**src/rtl/muldiv_pkg.sv**
```systemverilog
// muldiv_pkg: RV32M funct3 op codes, the M-extension funct7 tag and the FSM encoding
// shared by ex_muldiv_unit and its iteration core.
package muldiv_pkg;

   localparam logic [6:0] FUNCT7_MEXT = 7'b0000001;

   localparam logic [2:0] OP_MUL    = 3'b000;
   localparam logic [2:0] OP_MULH   = 3'b001;
   localparam logic [2:0] OP_MULHSU = 3'b010;
   localparam logic [2:0] OP_MULHU  = 3'b011;
   localparam logic [2:0] OP_DIV    = 3'b100;
   localparam logic [2:0] OP_DIVU   = 3'b101;
   localparam logic [2:0] OP_REM    = 3'b110;
   localparam logic [2:0] OP_REMU   = 3'b111;

   typedef enum logic [1:0] {
      ST_IDLE = 2'b00,
      ST_CALC = 2'b01,
      ST_DONE = 2'b10
   } state_t;

   // MUL is treated as unsigned: the low half of the product does not depend on signedness
   function automatic logic rs1_signed(input logic [2:0] f);
      return (f == OP_MULH) || (f == OP_MULHSU) || (f == OP_DIV) || (f == OP_REM);
   endfunction

   function automatic logic rs2_signed(input logic [2:0] f);
      return (f == OP_MULH) || (f == OP_DIV) || (f == OP_REM);
   endfunction

endpackage

```
**src/rtl/muldiv_iter_core.sv**
```systemverilog
// muldiv_iter_core: shared 2*XLEN shift register doing one shift-add multiply step or one
// restoring-divide step per cycle on unsigned magnitudes.
module muldiv_iter_core
   import muldiv_pkg::*;
#(
   parameter int XLEN = 32
) (
   input  logic              clk_i,
   input  logic              rst_i,
   input  logic              i_load,
   input  logic              i_step,
   input  logic              i_is_div,
   input  logic [XLEN-1:0]   i_op_a,
   input  logic [XLEN-1:0]   i_op_b,
   output logic [2*XLEN-1:0] o_acc_next
);

   logic [2*XLEN-1:0] r_acc;
   logic [XLEN-1:0]   r_op;
   logic              r_is_div;
   logic [XLEN:0]     w_mul_sum;
   logic [XLEN:0]     w_div_trial;

   // Multiply: {hi,lo} with multiplier in lo, shift right. Divide: {rem,quot}, shift left.
   always_comb begin
      w_mul_sum   = {1'b0, r_acc[2*XLEN-1:XLEN]} + (r_acc[0] ? {1'b0, r_op} : '0);
      w_div_trial = r_acc[2*XLEN-1:XLEN-1] - {1'b0, r_op};
      if (!r_is_div)
         o_acc_next = {w_mul_sum, r_acc[XLEN-1:1]};
      else if (!w_div_trial[XLEN])
         o_acc_next = {w_div_trial[XLEN-1:0], r_acc[XLEN-2:0], 1'b1};
      else
         o_acc_next = {r_acc[2*XLEN-2:0], 1'b0};
   end

   // NOTE: non-blocking assignments keep every register sampling pre-edge values; the datapath
   // is reset as well so nothing downstream can ever observe X after reset.
   always_ff @(posedge clk_i or negedge rst_i) begin
      if (!rst_i) begin
         r_acc    <= '0;
         r_op     <= '0;
         r_is_div <= 1'b0;
      end else if (i_load) begin
         r_acc    <= {{XLEN{1'b0}}, i_op_b};
         r_op     <= i_op_a;
         r_is_div <= i_is_div;
      end else if (i_step) begin
         r_acc    <= o_acc_next;
      end
   end

endmodule

```
**src/rtl/ex_muldiv_unit.sv**
```systemverilog
// ex_muldiv_unit: RV32M EX-stage iterative multiply/divide with pipeline stall via busy_o.
// Optional MULDIV_FAST_MUL_EN: single-cycle multiplier for MUL/MULH/MULHSU/MULHU.
module ex_muldiv_unit
   import muldiv_pkg::*;
#(
   parameter int XLEN = 32
) (
   input  logic            clk_i,
   input  logic            rst_i,
   input  logic            valid_i,
   input  logic [2:0]      funct3_i,
   input  logic [XLEN-1:0] rs1_i,
   input  logic [XLEN-1:0] rs2_i,
   input  logic [4:0]      rd_i,
   input  logic            flush_i,
   output logic            busy_o,
   output logic            done_o,
   output logic [XLEN-1:0] result_o,
   output logic [4:0]      rd_o
);

   localparam int CW = $clog2(XLEN);

   state_t            r_state, w_state_nx;
   logic [CW-1:0]     r_cnt;
   logic [2:0]        r_op;
   logic [4:0]        r_rd;
   logic              r_neg, r_rem_neg;
   logic [XLEN-1:0]   r_result;
   logic [4:0]        r_rd_o;

   logic              w_sa, w_sb, w_is_div, w_div0, w_ovf, w_fast_mul, w_accept, w_fast, w_last;
   logic [XLEN-1:0]   w_abs1, w_abs2, w_fast_res;
   logic [2*XLEN-1:0] w_fast_prod, w_acc_next;

   // Select the result half and apply the sign of the product, quotient or remainder.
   function automatic logic [XLEN-1:0] sign_fix(input logic [2:0] op, input logic neg,
                                                input logic rem_neg, input logic [2*XLEN-1:0] acc);
      logic [2*XLEN-1:0] prod;
      logic [XLEN-1:0]   quo, rem, res;
      prod = neg ? -acc : acc;
      quo  = neg ? -acc[XLEN-1:0] : acc[XLEN-1:0];
      rem  = rem_neg ? -acc[2*XLEN-1:XLEN] : acc[2*XLEN-1:XLEN];
      case (op)
         OP_MUL:                      res = prod[XLEN-1:0];
         OP_MULH, OP_MULHSU, OP_MULHU: res = prod[2*XLEN-1:XLEN];
         OP_DIV, OP_DIVU:             res = quo;
         default:                     res = rem;
      endcase
      return res;
   endfunction

   assign w_sa     = rs1_signed(funct3_i) & rs1_i[XLEN-1];
   assign w_sb     = rs2_signed(funct3_i) & rs2_i[XLEN-1];
   assign w_abs1   = w_sa ? -rs1_i : rs1_i;
   assign w_abs2   = w_sb ? -rs2_i : rs2_i;
   assign w_is_div = funct3_i[2];
   assign w_div0   = w_is_div & (rs2_i == '0);
   assign w_ovf    = ((funct3_i == OP_DIV) || (funct3_i == OP_REM)) &&
                     (rs1_i == {1'b1, {(XLEN-1){1'b0}}}) && (rs2_i == '1);

`ifdef MULDIV_FAST_MUL_EN
   assign w_fast_mul  = ~w_is_div;
   assign w_fast_prod = {{XLEN{1'b0}}, w_abs1} * {{XLEN{1'b0}}, w_abs2};
`else
   assign w_fast_mul  = 1'b0;
   assign w_fast_prod = '0;
`endif

   always_comb begin
      if (w_div0)
         w_fast_res = funct3_i[1] ? rs1_i : '1;
      else if (w_ovf)
         w_fast_res = funct3_i[1] ? '0 : rs1_i;
      else
         w_fast_res = sign_fix(funct3_i, w_sa ^ w_sb, w_sa, w_fast_prod);
   end

   // NOTE: every always_comb output gets a default first so no path can infer a latch.
   always_comb begin
      w_state_nx = r_state;
      w_accept   = 1'b0;
      w_fast     = 1'b0;
      w_last     = 1'b0;
      case (r_state)
         ST_IDLE: if (valid_i && !flush_i) begin
            w_accept   = 1'b1;
            w_fast     = w_div0 | w_ovf | w_fast_mul;
            w_state_nx = w_fast ? ST_DONE : ST_CALC;
         end
         ST_CALC: if (flush_i) begin
            w_state_nx = ST_IDLE;
         end else if (r_cnt == '0) begin
            w_last     = 1'b1;
            w_state_nx = ST_DONE;
         end
         default: w_state_nx = ST_IDLE;
      endcase
   end

   muldiv_iter_core #(.XLEN(XLEN)) u_core (
      .clk_i      (clk_i),
      .rst_i      (rst_i),
      .i_load     (w_accept),
      .i_step     (r_state == ST_CALC),
      .i_is_div   (w_is_div),
      .i_op_a     (w_is_div ? w_abs2 : w_abs1),
      .i_op_b     (w_is_div ? w_abs1 : w_abs2),
      .o_acc_next (w_acc_next)
   );

   always_ff @(posedge clk_i or negedge rst_i) begin
      if (!rst_i) begin
         r_state   <= ST_IDLE;
         r_cnt     <= '0;
         r_op      <= '0;
         r_rd      <= '0;
         r_neg     <= 1'b0;
         r_rem_neg <= 1'b0;
         r_result  <= '0;
         r_rd_o    <= '0;
      end else begin
         r_state <= w_state_nx;
         if (w_accept) begin
            r_op      <= funct3_i;
            r_rd      <= rd_i;
            r_neg     <= w_sa ^ w_sb;
            r_rem_neg <= w_sa;
            r_cnt     <= CW'(XLEN-1);
            if (w_fast) begin
               r_result <= w_fast_res;
               r_rd_o   <= rd_i;
            end
         end else if (r_state == ST_CALC && !flush_i) begin
            r_cnt <= r_cnt - 1'b1;
            if (w_last) begin
               r_result <= sign_fix(r_op, r_neg, r_rem_neg, w_acc_next);
               r_rd_o   <= r_rd;
            end
         end
      end
   end

   // Gated by reset so the stall request drops immediately while reset is held.
   assign busy_o   = rst_i & (((r_state == ST_IDLE) & valid_i & ~flush_i) | (r_state == ST_CALC));
   assign done_o   = (r_state == ST_DONE);
   assign result_o = r_result;
   assign rd_o     = r_rd_o;

endmodule

```
**config.mk**
```make
export PLATFORM = ihp-sg13g2
export DESIGN_NAME = ex_muldiv_unit
export DESIGN_NICKNAME = d
export VERILOG_FILES = /design/src/rtl/muldiv_pkg.sv /design/src/rtl/muldiv_iter_core.sv /design/src/rtl/ex_muldiv_unit.sv
export SDC_FILE = /design/constraint.sdc
export NUM_CORES = 1
export LEC_CHECK = 0
export BUFFER_PORTS_ARGS = -buffer_cell sg13g2_buf_2
export CAP_MARGIN = 20
export CELL_PAD_IN_SITES_DETAIL_PLACEMENT = 1
export CELL_PAD_IN_SITES_GLOBAL_PLACEMENT = 1
export CORE_MARGIN = 24
export CORE_UTILIZATION = 53
export CTS_BUF_LIST = sg13g2_buf_4
export DETAILED_ROUTE_END_ITERATION = 7
export GPL_ROUTABILITY_DRIVEN = 0
export MAX_ROUTING_LAYER = Metal4
export PLACE_DENSITY_LB_ADDON = 0.1
export SYNTH_ARGS = -nofsm -noshare
export SYNTH_HDL_FRONTEND = slang
export SYNTH_SLANG_ARGS = --single-unit
```
**constraint.sdc**
```tcl
create_clock -name clk_i -period 6.6 [get_ports clk_i]
set_input_delay 0.33 -clock clk_i [delete_from_list [all_inputs] [get_ports clk_i]]
set_output_delay 0.33 -clock clk_i [all_outputs]
set_load 0.03 [all_outputs]
```
==> results of run 1 <==
-- power by group --
group | internal, W | switching (W)
sequential | 0.00152 | 0.000186
combinational | 0.00122 | 0.00221
clock | 0.000276 | 0.000269
total | 0.00301 | 0.00266
-- worst reg2reg max path: stages, from the launching register on --
cell,delay (ns)
dfrbpq_1,0.29
buf_1,0.23
xnor2_1,0.18
nand3b_1,0.15
nor4_2,0.29
and4_1,0.23
a221oi_1,0.23
a221oi_1,0.49
buf_1,0.23
buf_1,0.20
a21oi_1,0.10
nor3_1,0.41
and4_1,0.37
nand3_1,0.40
or2_1,0.26
o21ai_1,0.14
xnor2_1,0.08
a221oi_1,0.21
a21oi_2,0.09
-- placed cells by master (no fill, tap or decap), types with 7 or more instances in the layout --
cell type | netlist | layout
nand3b_1 | 15 | 15
xnor2_1 | 165 | 165
nand2_1 | 292 | 292
dfrbpq_1 | 150 | 150
and4_1 | 20 | 20
inv_1 | 90 | 100
a221oi_1 | 68 | 68
or2_1 | 33 | 33
or4_1 | 16 | 16
nor3_1 | 77 | 77
a21oi_1 | 179 | 179
nor2b_1 | 41 | 41
buf_2 | 88 | 114
buf_4 | 44 | 49
and2_1 | 48 | 48
a21o_1 | 34 | 34
and3_1 | 25 | 25
or3_1 | 20 | 20
nand4_1 | 35 | 35
nor4_1 | 36 | 36
nor2_1 | 222 | 222
buf_1 | 201 | 256
nand2b_1 | 74 | 74
mux2_1 | 104 | 104
a22oi_1 | 38 | 38
o21ai_1 | 334 | 334
nand3_1 | 106 | 106
xor2_1 | 67 | 67
nor4_2 | 7 | 7
-- stage by stage --
stage,utilization (%),std cells,setup WS (ns),total power (W)
floorplan,-,2664,3.57,0.00436
CTS,54.9,2744,2.04,0.00561
global placement,53.6,2685,2.29,0.00493
global route,54.9,2744,1.58,0.00605
finish,54.9,2744,1.90,0.00568
detailed placement,53.6,2685,2.07,0.00506
-- how the worst max path moves through the flow --
stage | endpoint | slack [ns] | cells after the start
6_report | result_o[26] | 1.90 | 18
5_1_grt | result_o[26] | 1.58 | 18
4_1_cts | result_o[26] | 2.04 | 18
3_5_place_dp | result_o[30] | 2.07 | 16
3_3_place_gp | result_o[30] | 2.29 | 15
2_1_floorplan | result_o[31] | 3.57 | 26
-- logic make-up (layout without fill, tap and decap cells) --
| group | after synthesis | after routing | synth area share [%] |
|---|---|---|---|
| buffers and inverters | 444 | 524 | 11.8 |
| xor gates and xnor gates | 232 | 232 | 10.4 |
| DFF | 150 | 150 | 22.6 |
| AOI/OAI and AO/OA | 657 | 657 | 20.1 |
| muxes | 104 | 104 | 5.81 |
| and+or+nand+nor | 1077 | 1077 | 29.3 |
-- state kept, by name (all words and copies together), names as in the netlist, 2 cells and up --
register and cells:
u_core.r_acc 64, result_o 32, u_core.r_op 32, r_cnt 5
r_rd 5, rd_o 5, r_op 2, r_state 2
-- cell type report --
type | count | area share (%)
Sequential cell | 150 | 22.4
Inverter | 95 | 1.61
Clock inverter | 10 | 0.166
Multi-Input combinational cell | 2070 | 64.9
Clock buffer | 49 | 2.17
Timing Repair Buffer | 370 | 8.80
-- synthesized netlist by cell type (3+ instances only) --
library cell  instances
nor2b_1              41
buf_2                88
inv_1                90
xnor2_1             165
a21oi_1             179
dfrbpq_1            150
and3_1               25
or4_1                16
a22oi_1              38
a21oi_2               4
nor2_2                3
nor3_1               77
and4_1               20
buf_8                15
nand2b_1             74
nor4_1               36
inv_2                 4
nand3b_1             15
nand4_1              35
and2_1               48
mux2_1              104
a21o_1               34
nand2_1             292
buf_4                44
nor4_2                7
nor3_2                3
xor2_1               67
nand3_1             106
o21ai_1             334
buf_1               201
a221oi_1             68
nor2_1              222
or2_1                33
or3_1                20
-- routing by layer --
layer / up-vias / share of wire (%)
Metal4: 0 / 6.4
Metal2: 9277 / 50
Metal3: 802 / 44
Metal1: 9323 / -
Metal5: - / 0
==> run metrics, run 1 <==
CTS tree done; max_slew headroom 71.0%; die area roughly 87000 um^2; Starting DRT DRC Count 1597; Tapcells 0; crit path kind reg -> reg; Crit. Startpoint u_core.r_acc[50]; Final Cycle Share 71.2%; CP required around 6.9 ns; Worst Hold Class in -> async; I/O pins 115; prevailing post-synth register cell dfrbpq_1; slowest library cell on the worst path a221oi_1; final WL 91800 um; design area 32800 um^2; Metal3 Routed Length 40000 um; Area Overhead vs Synth 1.12%; Critical Path Max Stage Delay 0.49 ns; Via density 7.07; Clk Latency, worst-skew pair 0.41 ns; worst slew pin tran 0.727 ns; Row Count between 60 and 70; GRT Residual Overflow 0; Via Count 19402; Metal2 WL between 40000 and 50000 um; fill count 4549; total CTS buffers 49; Peak VDD IR 4.31 mV; fmax 0.213 GHz; worst reg-to-reg setup slack 1.90 ns; pins over their fanout limit 1; Worst EP arrival 4.98 ns; Top Family by Delay on Critical Path simple AND/OR/NAND/NOR gates; Die H 296 um; DRC 0; Net count, final 2812; Synth Instances 2664; Die X 296 um; Final ANT Viol Nets 0; hpwl dp 76900 um; Post-Syn Area 32500 um^2; initial antenna violation count 0; Max Cap Viol 0; failing checks fanout limit; FF+latch count, synth 150; global route hottest layer Metal2; first-pass GRT wire length 138000 um; YS warnings 1; Metal4 Use GR approximately 1.1%; register area share after synthesis 22.6%; Clk pin slew, worst setup/hold paths 0.05 ns; setup TNS 0 ns; syn_area_per_cell approximately 12 um^2; Metal3 global-route usage 20.4%; CTS Hold Bufs 0; area of the multi-input gates between 20000 and 25000 um^2; ANT cells 0; final setup fails 0; largest area contributor in the netlist dfrbpq_1; Cell variety after synth 38; largest net degree at the start of global routing 17; Root Driver buf_4; PD cells 173 nW/um^2; Setup Buffers After CTS 0; worst reg2reg path endpoint result_o[26]; Setup crit start kind flop; clock tree buffer depth 3; Critical Path End Type flop; Post-CTS Resized 0; Buffers on Ports about 110; CP bufs+invs 3; GR Util All Layers around 18%; Fin. Hold Viols 0; top post-synthesis cells by area dfrbpq_1 23%, o21ai_1 9.3%, xnor2_1 7.4%; placed standard-cell area ~32000 um^2; worst-path cell chain buf_1 > xnor2_1 > nand3b_1 > nor4_2 > and4_1 > a221oi_1 > a221oi_1 > buf_1 > buf_1 > a21oi_1 > nor3_1 > and4_1 > nand3_1 > or2_1 > o21ai_1 > xnor2_1 > a221oi_1 > a21oi_2; outcome finished with violations; Metal4 WL 5840 um; Register Area 7350 um^2; Final Max Tran Viols 0; Metal2 usage between 30% and 40%; reg2reg path depth 18; Starting Density 54.3%; post-synth top area share 22.6%; static leakage 1530 nW; Clock Sinks 150; Reg-to-Reg Start u_core.r_acc[50]; total iterations of the first detailed-routing run 7; number of global-route vias before repair 19135; Core ar. 59800 um^2; syn nets about 2700; level count of the clock H-tree 5; fraction of layout cells with a size suffix above 1 between 6 and 7%; skew final 0.0215 ns; final worst path period need around 4.7 ns; Crit Path Max Fanout 8; RSZ-0062 raised after global routing false; Hold Slack 0.138 ns; drt wl/cell between 30 and 40 um
Note: power is estimated with default switching activity, not from simulation.
==> inputs of run 2 (changes only) <==
--- a/config.mk
+++ b/config.mk
@@ -10,7 +10,7 @@
 export CELL_PAD_IN_SITES_DETAIL_PLACEMENT = 1
 export CELL_PAD_IN_SITES_GLOBAL_PLACEMENT = 1
 export CORE_MARGIN = 24
-export CORE_UTILIZATION = 53
+export CORE_UTILIZATION = 45
 export CTS_BUF_LIST = sg13g2_buf_4
 export DETAILED_ROUTE_END_ITERATION = 7
 export GPL_ROUTABILITY_DRIVEN = 0
==> constraint.sdc (replaced) <==
create_clock -name clk_i -period 3.9 [get_ports clk_i]
set_input_delay 0.195 -clock clk_i [delete_from_list [all_inputs] [get_ports clk_i]]
set_output_delay 0.195 -clock clk_i [all_outputs]
set_load 0.03 [all_outputs]
==> run 2 against run 1 <==
The run still ends with fanout limit unresolved. First-iteration DRC count shrank 19%. Sequential share of layout area shrank 0.41 points. Sequential power grew 70%. Power grew 73%. Non-clock buffer count grew 71.
==> run metrics, run 2 (synthesis results as in run 1) <==
outcome finished with violations; failing checks fanout limit; Starting DRT DRC Count 1290 (-19%); most frequent cells in the layout 334 x o21ai_1, 308 x buf_1, 292 x nand2_1; max reg flops 64 (unchanged); PD cells 293 nW/um^2 (+70%); Core ar. 71000 um^2 (+19%); Largest Register u_core.r_acc; Crit Path Max Fanout 8 (unchanged); Critical Path Max Stage Delay 0.31 ns (-0.18 ns); Root Driver buf_4; most common cell after layout, fill and taps aside o21ai_1; Worst EP arrival 3.99 ns (-0.99 ns); CP required 4.20 ns (-2.68 ns); CTS tree done; GR Util All Layers 17.2% (-1.2 points); level count of the clock H-tree 5 (unchanged); Via density 6.90 (-2.4%); design area 33500 um^2 (+2.0%); slowest library cell on the worst path or4_1; Buffers on Ports 114 (unchanged); Metal3 Routed Length 42100 um (+5.3%); Clock Sinks 150 (unchanged); Tapcells 0 (unchanged); Clk pin slew, worst setup/hold paths 0.05 ns (about the same); I/O pins 115 (unchanged); reg2reg path depth 21 (+3); fraction of layout cells with a size suffix above 1 7.42% (+0.54 points); Final ANT Viol Nets 0 (unchanged); final setup fails 0 (unchanged); final WL 96400 um (+5.0%); total CTS buffers 49 (unchanged); Die H 317 um (+7.1%); number of global-route vias before repair 19712 (+3.0%); worst-path cell chain buf_1 > xnor2_1 > nand3b_1 > nor4_2 > and4_1 > a221oi_1 > a221oi_1 > buf_1 > buf_2 > buf_1 > buf_2 > buf_2 > and2_1 > a221oi_1 > or4_1 > nor4_2 > nand3_1 > nor2_1 > mux2_1 > a221oi_1 > o21ai_1; Starting Density 45.8% (-8.6 points); Final Cycle Share 94.8% (+24 points); Metal2 WL 48500 um (+5.5%); largest net degree at the start of global routing 17 (unchanged); fill count 5384 (+18%); worst slew pin tran 0.554 ns (-0.173 ns); Via Count 19425 (+0.12%); die area 100000 um^2 (+15%); ANT cells 0 (unchanged); Final Core Density 47.2% (-7.7 points); Critical Path End Type flop; Final Max Tran Viols 0 (unchanged); pins over their fanout limit 1 (unchanged); GRT Residual Overflow 0 (unchanged); drt wl/cell 34.2 um (+2.3%); hpwl dp 81000 um (+5.3%); DRC 0 (unchanged); skew final 0.0205 ns (-0.000982 ns); hold_sp funct3_i[2]; setup TNS 0 ns (unchanged); area of the multi-input gates 21300 um^2 (+0.14%); worst reg2reg path endpoint result_o[31]; crit-path most repeated cell a221oi_1; Max Cap Viol 0 (unchanged); Fin. Hold Viols 0 (unchanged); final worst path period need 3.70 ns (-1.01 ns); Setup Slack @ Placement 0.127 ns (-1.95 ns); total iterations of the first detailed-routing run 5 (-2); worst reg-to-reg setup slack 0.20 ns (-1.69 ns); crit path kind reg -> reg; Area Overhead vs Synth 3.12%; Hold EP u_core.r_acc[23]; Metal4 WL 5780 um (-1.1%); Reg-to-Reg Start u_core.r_op[19]; max_slew headroom 77.9% (+6.9 points); Peak VDD IR 6.86 mV (+59%); hold depth 3; Die X 317 um (+7.1%); first-pass GRT wire length 144000 um (+4.5%); Row Count 70 (+9.4%); Clk Latency, worst-skew pair 0.42 ns (about the same); static leakage 2200 nW (+44%); Register Area 7360 um^2 (about the same); fmax 0.271 GHz (+27%); Net count, final 2883 (+2.5%); final setup margin 0.204 ns (-1.69 ns); initial antenna violation count 0 (unchanged); Setup crit start kind flop; Worst Hold Class in -> reg; clock tree buffer depth 3 (unchanged); placed standard-cell area 32500 um^2 (+1.2%)
## run 2: cell types whose count changed in the layout (fill, tap and decap cells not counted), moves of 2 or more
| cell | previous run | this run |
|---|---|---|
| buf_1 | 256 | 308 |
| buf_2 | 114 | 124 |
| dlygate4sd3_1 | 0 | 7 |
| dfrbpq_1 | 150 | 146 |
| dfrbpq_2 | 0 | 4 |
| buf_4 | 49 | 51 |
| nor4_1 | 36 | 34 |
| nor4_2 | 7 | 9 |
## run 2: worst max path at each step
stage / from / endpoint / slack (ns) / cells after the start
after detailed placement: u_core.r_op[3] / result_o[31] / 0.13 / 21
after global placement: u_core.r_acc[0] / result_o[20] / 0.24 / 18
after global routing: u_core.r_op[0] / result_o[31] / -0.05 / 22
final: u_core.r_op[19] / result_o[31] / 0.20 / 21
after CTS: u_core.r_op[3] / result_o[31] / 0.13 / 21
after floorplan: u_core.r_op[19] / result_o[31] / 0.87 / 26
## run 2: critical path: cells and delay by family, from the launching register on
kind | cells | cell delay (ns)
AND/OR/NAND/NOR | 8 | 1.51
buffers and inverters | 6 | 0.79
AO/OA/AOI/OAI | 5 | 0.69
flip-flops | 1 | 0.25
multiplexers | 1 | 0.18
XOR/XNOR | 1 | 0.15
## run 2: repair_timing
item,CTS,global route
hold endpoints to repair,7,0
resized for setup,0,13
hold buffers,7,0
endpoints found under the setup margin,0,23
setup buffers,0,12
## run 2: per-stage QoR
| stage | instances | hold WS [ns] | power (W) |
|---|---|---|---|
| after floorplan | 2664 | 0.292 | 0.00739 |
| after global placement | 2737 | 0.296 | 0.00858 |
| after detailed placement | 2737 | 0.296 | 0.00873 |
| after CTS | 2803 | 0.0193 | 0.00968 |
| after global routing | 2815 | 0.00578 | 0.0105 |
| final | 2815 | 0.0740 | 0.00983 |
## run 2: metal layers
metal	part of all wire (%)	GRT usage (%)
Metal2	50	31.0
Metal3	44	19.3
Metal4	6.0	0.700
Metal5	0	-
## run 2: power by group
| group | internal [W] | switching (W) |
|---|---|---|
| clock network | 0.000468 | 0.000459 |
| registers | 0.00257 | 0.000324 |
| logic | 0.00220 | 0.00381 |
## run 2: area by class of cell
class	instances	area share, %
multi-input combinational	2070	63.7
timing repair buffer	441	10.5
clock buffer	49	2.12
sequential	150	22.0
inverter	95	1.58
clock inverter	10	0.162
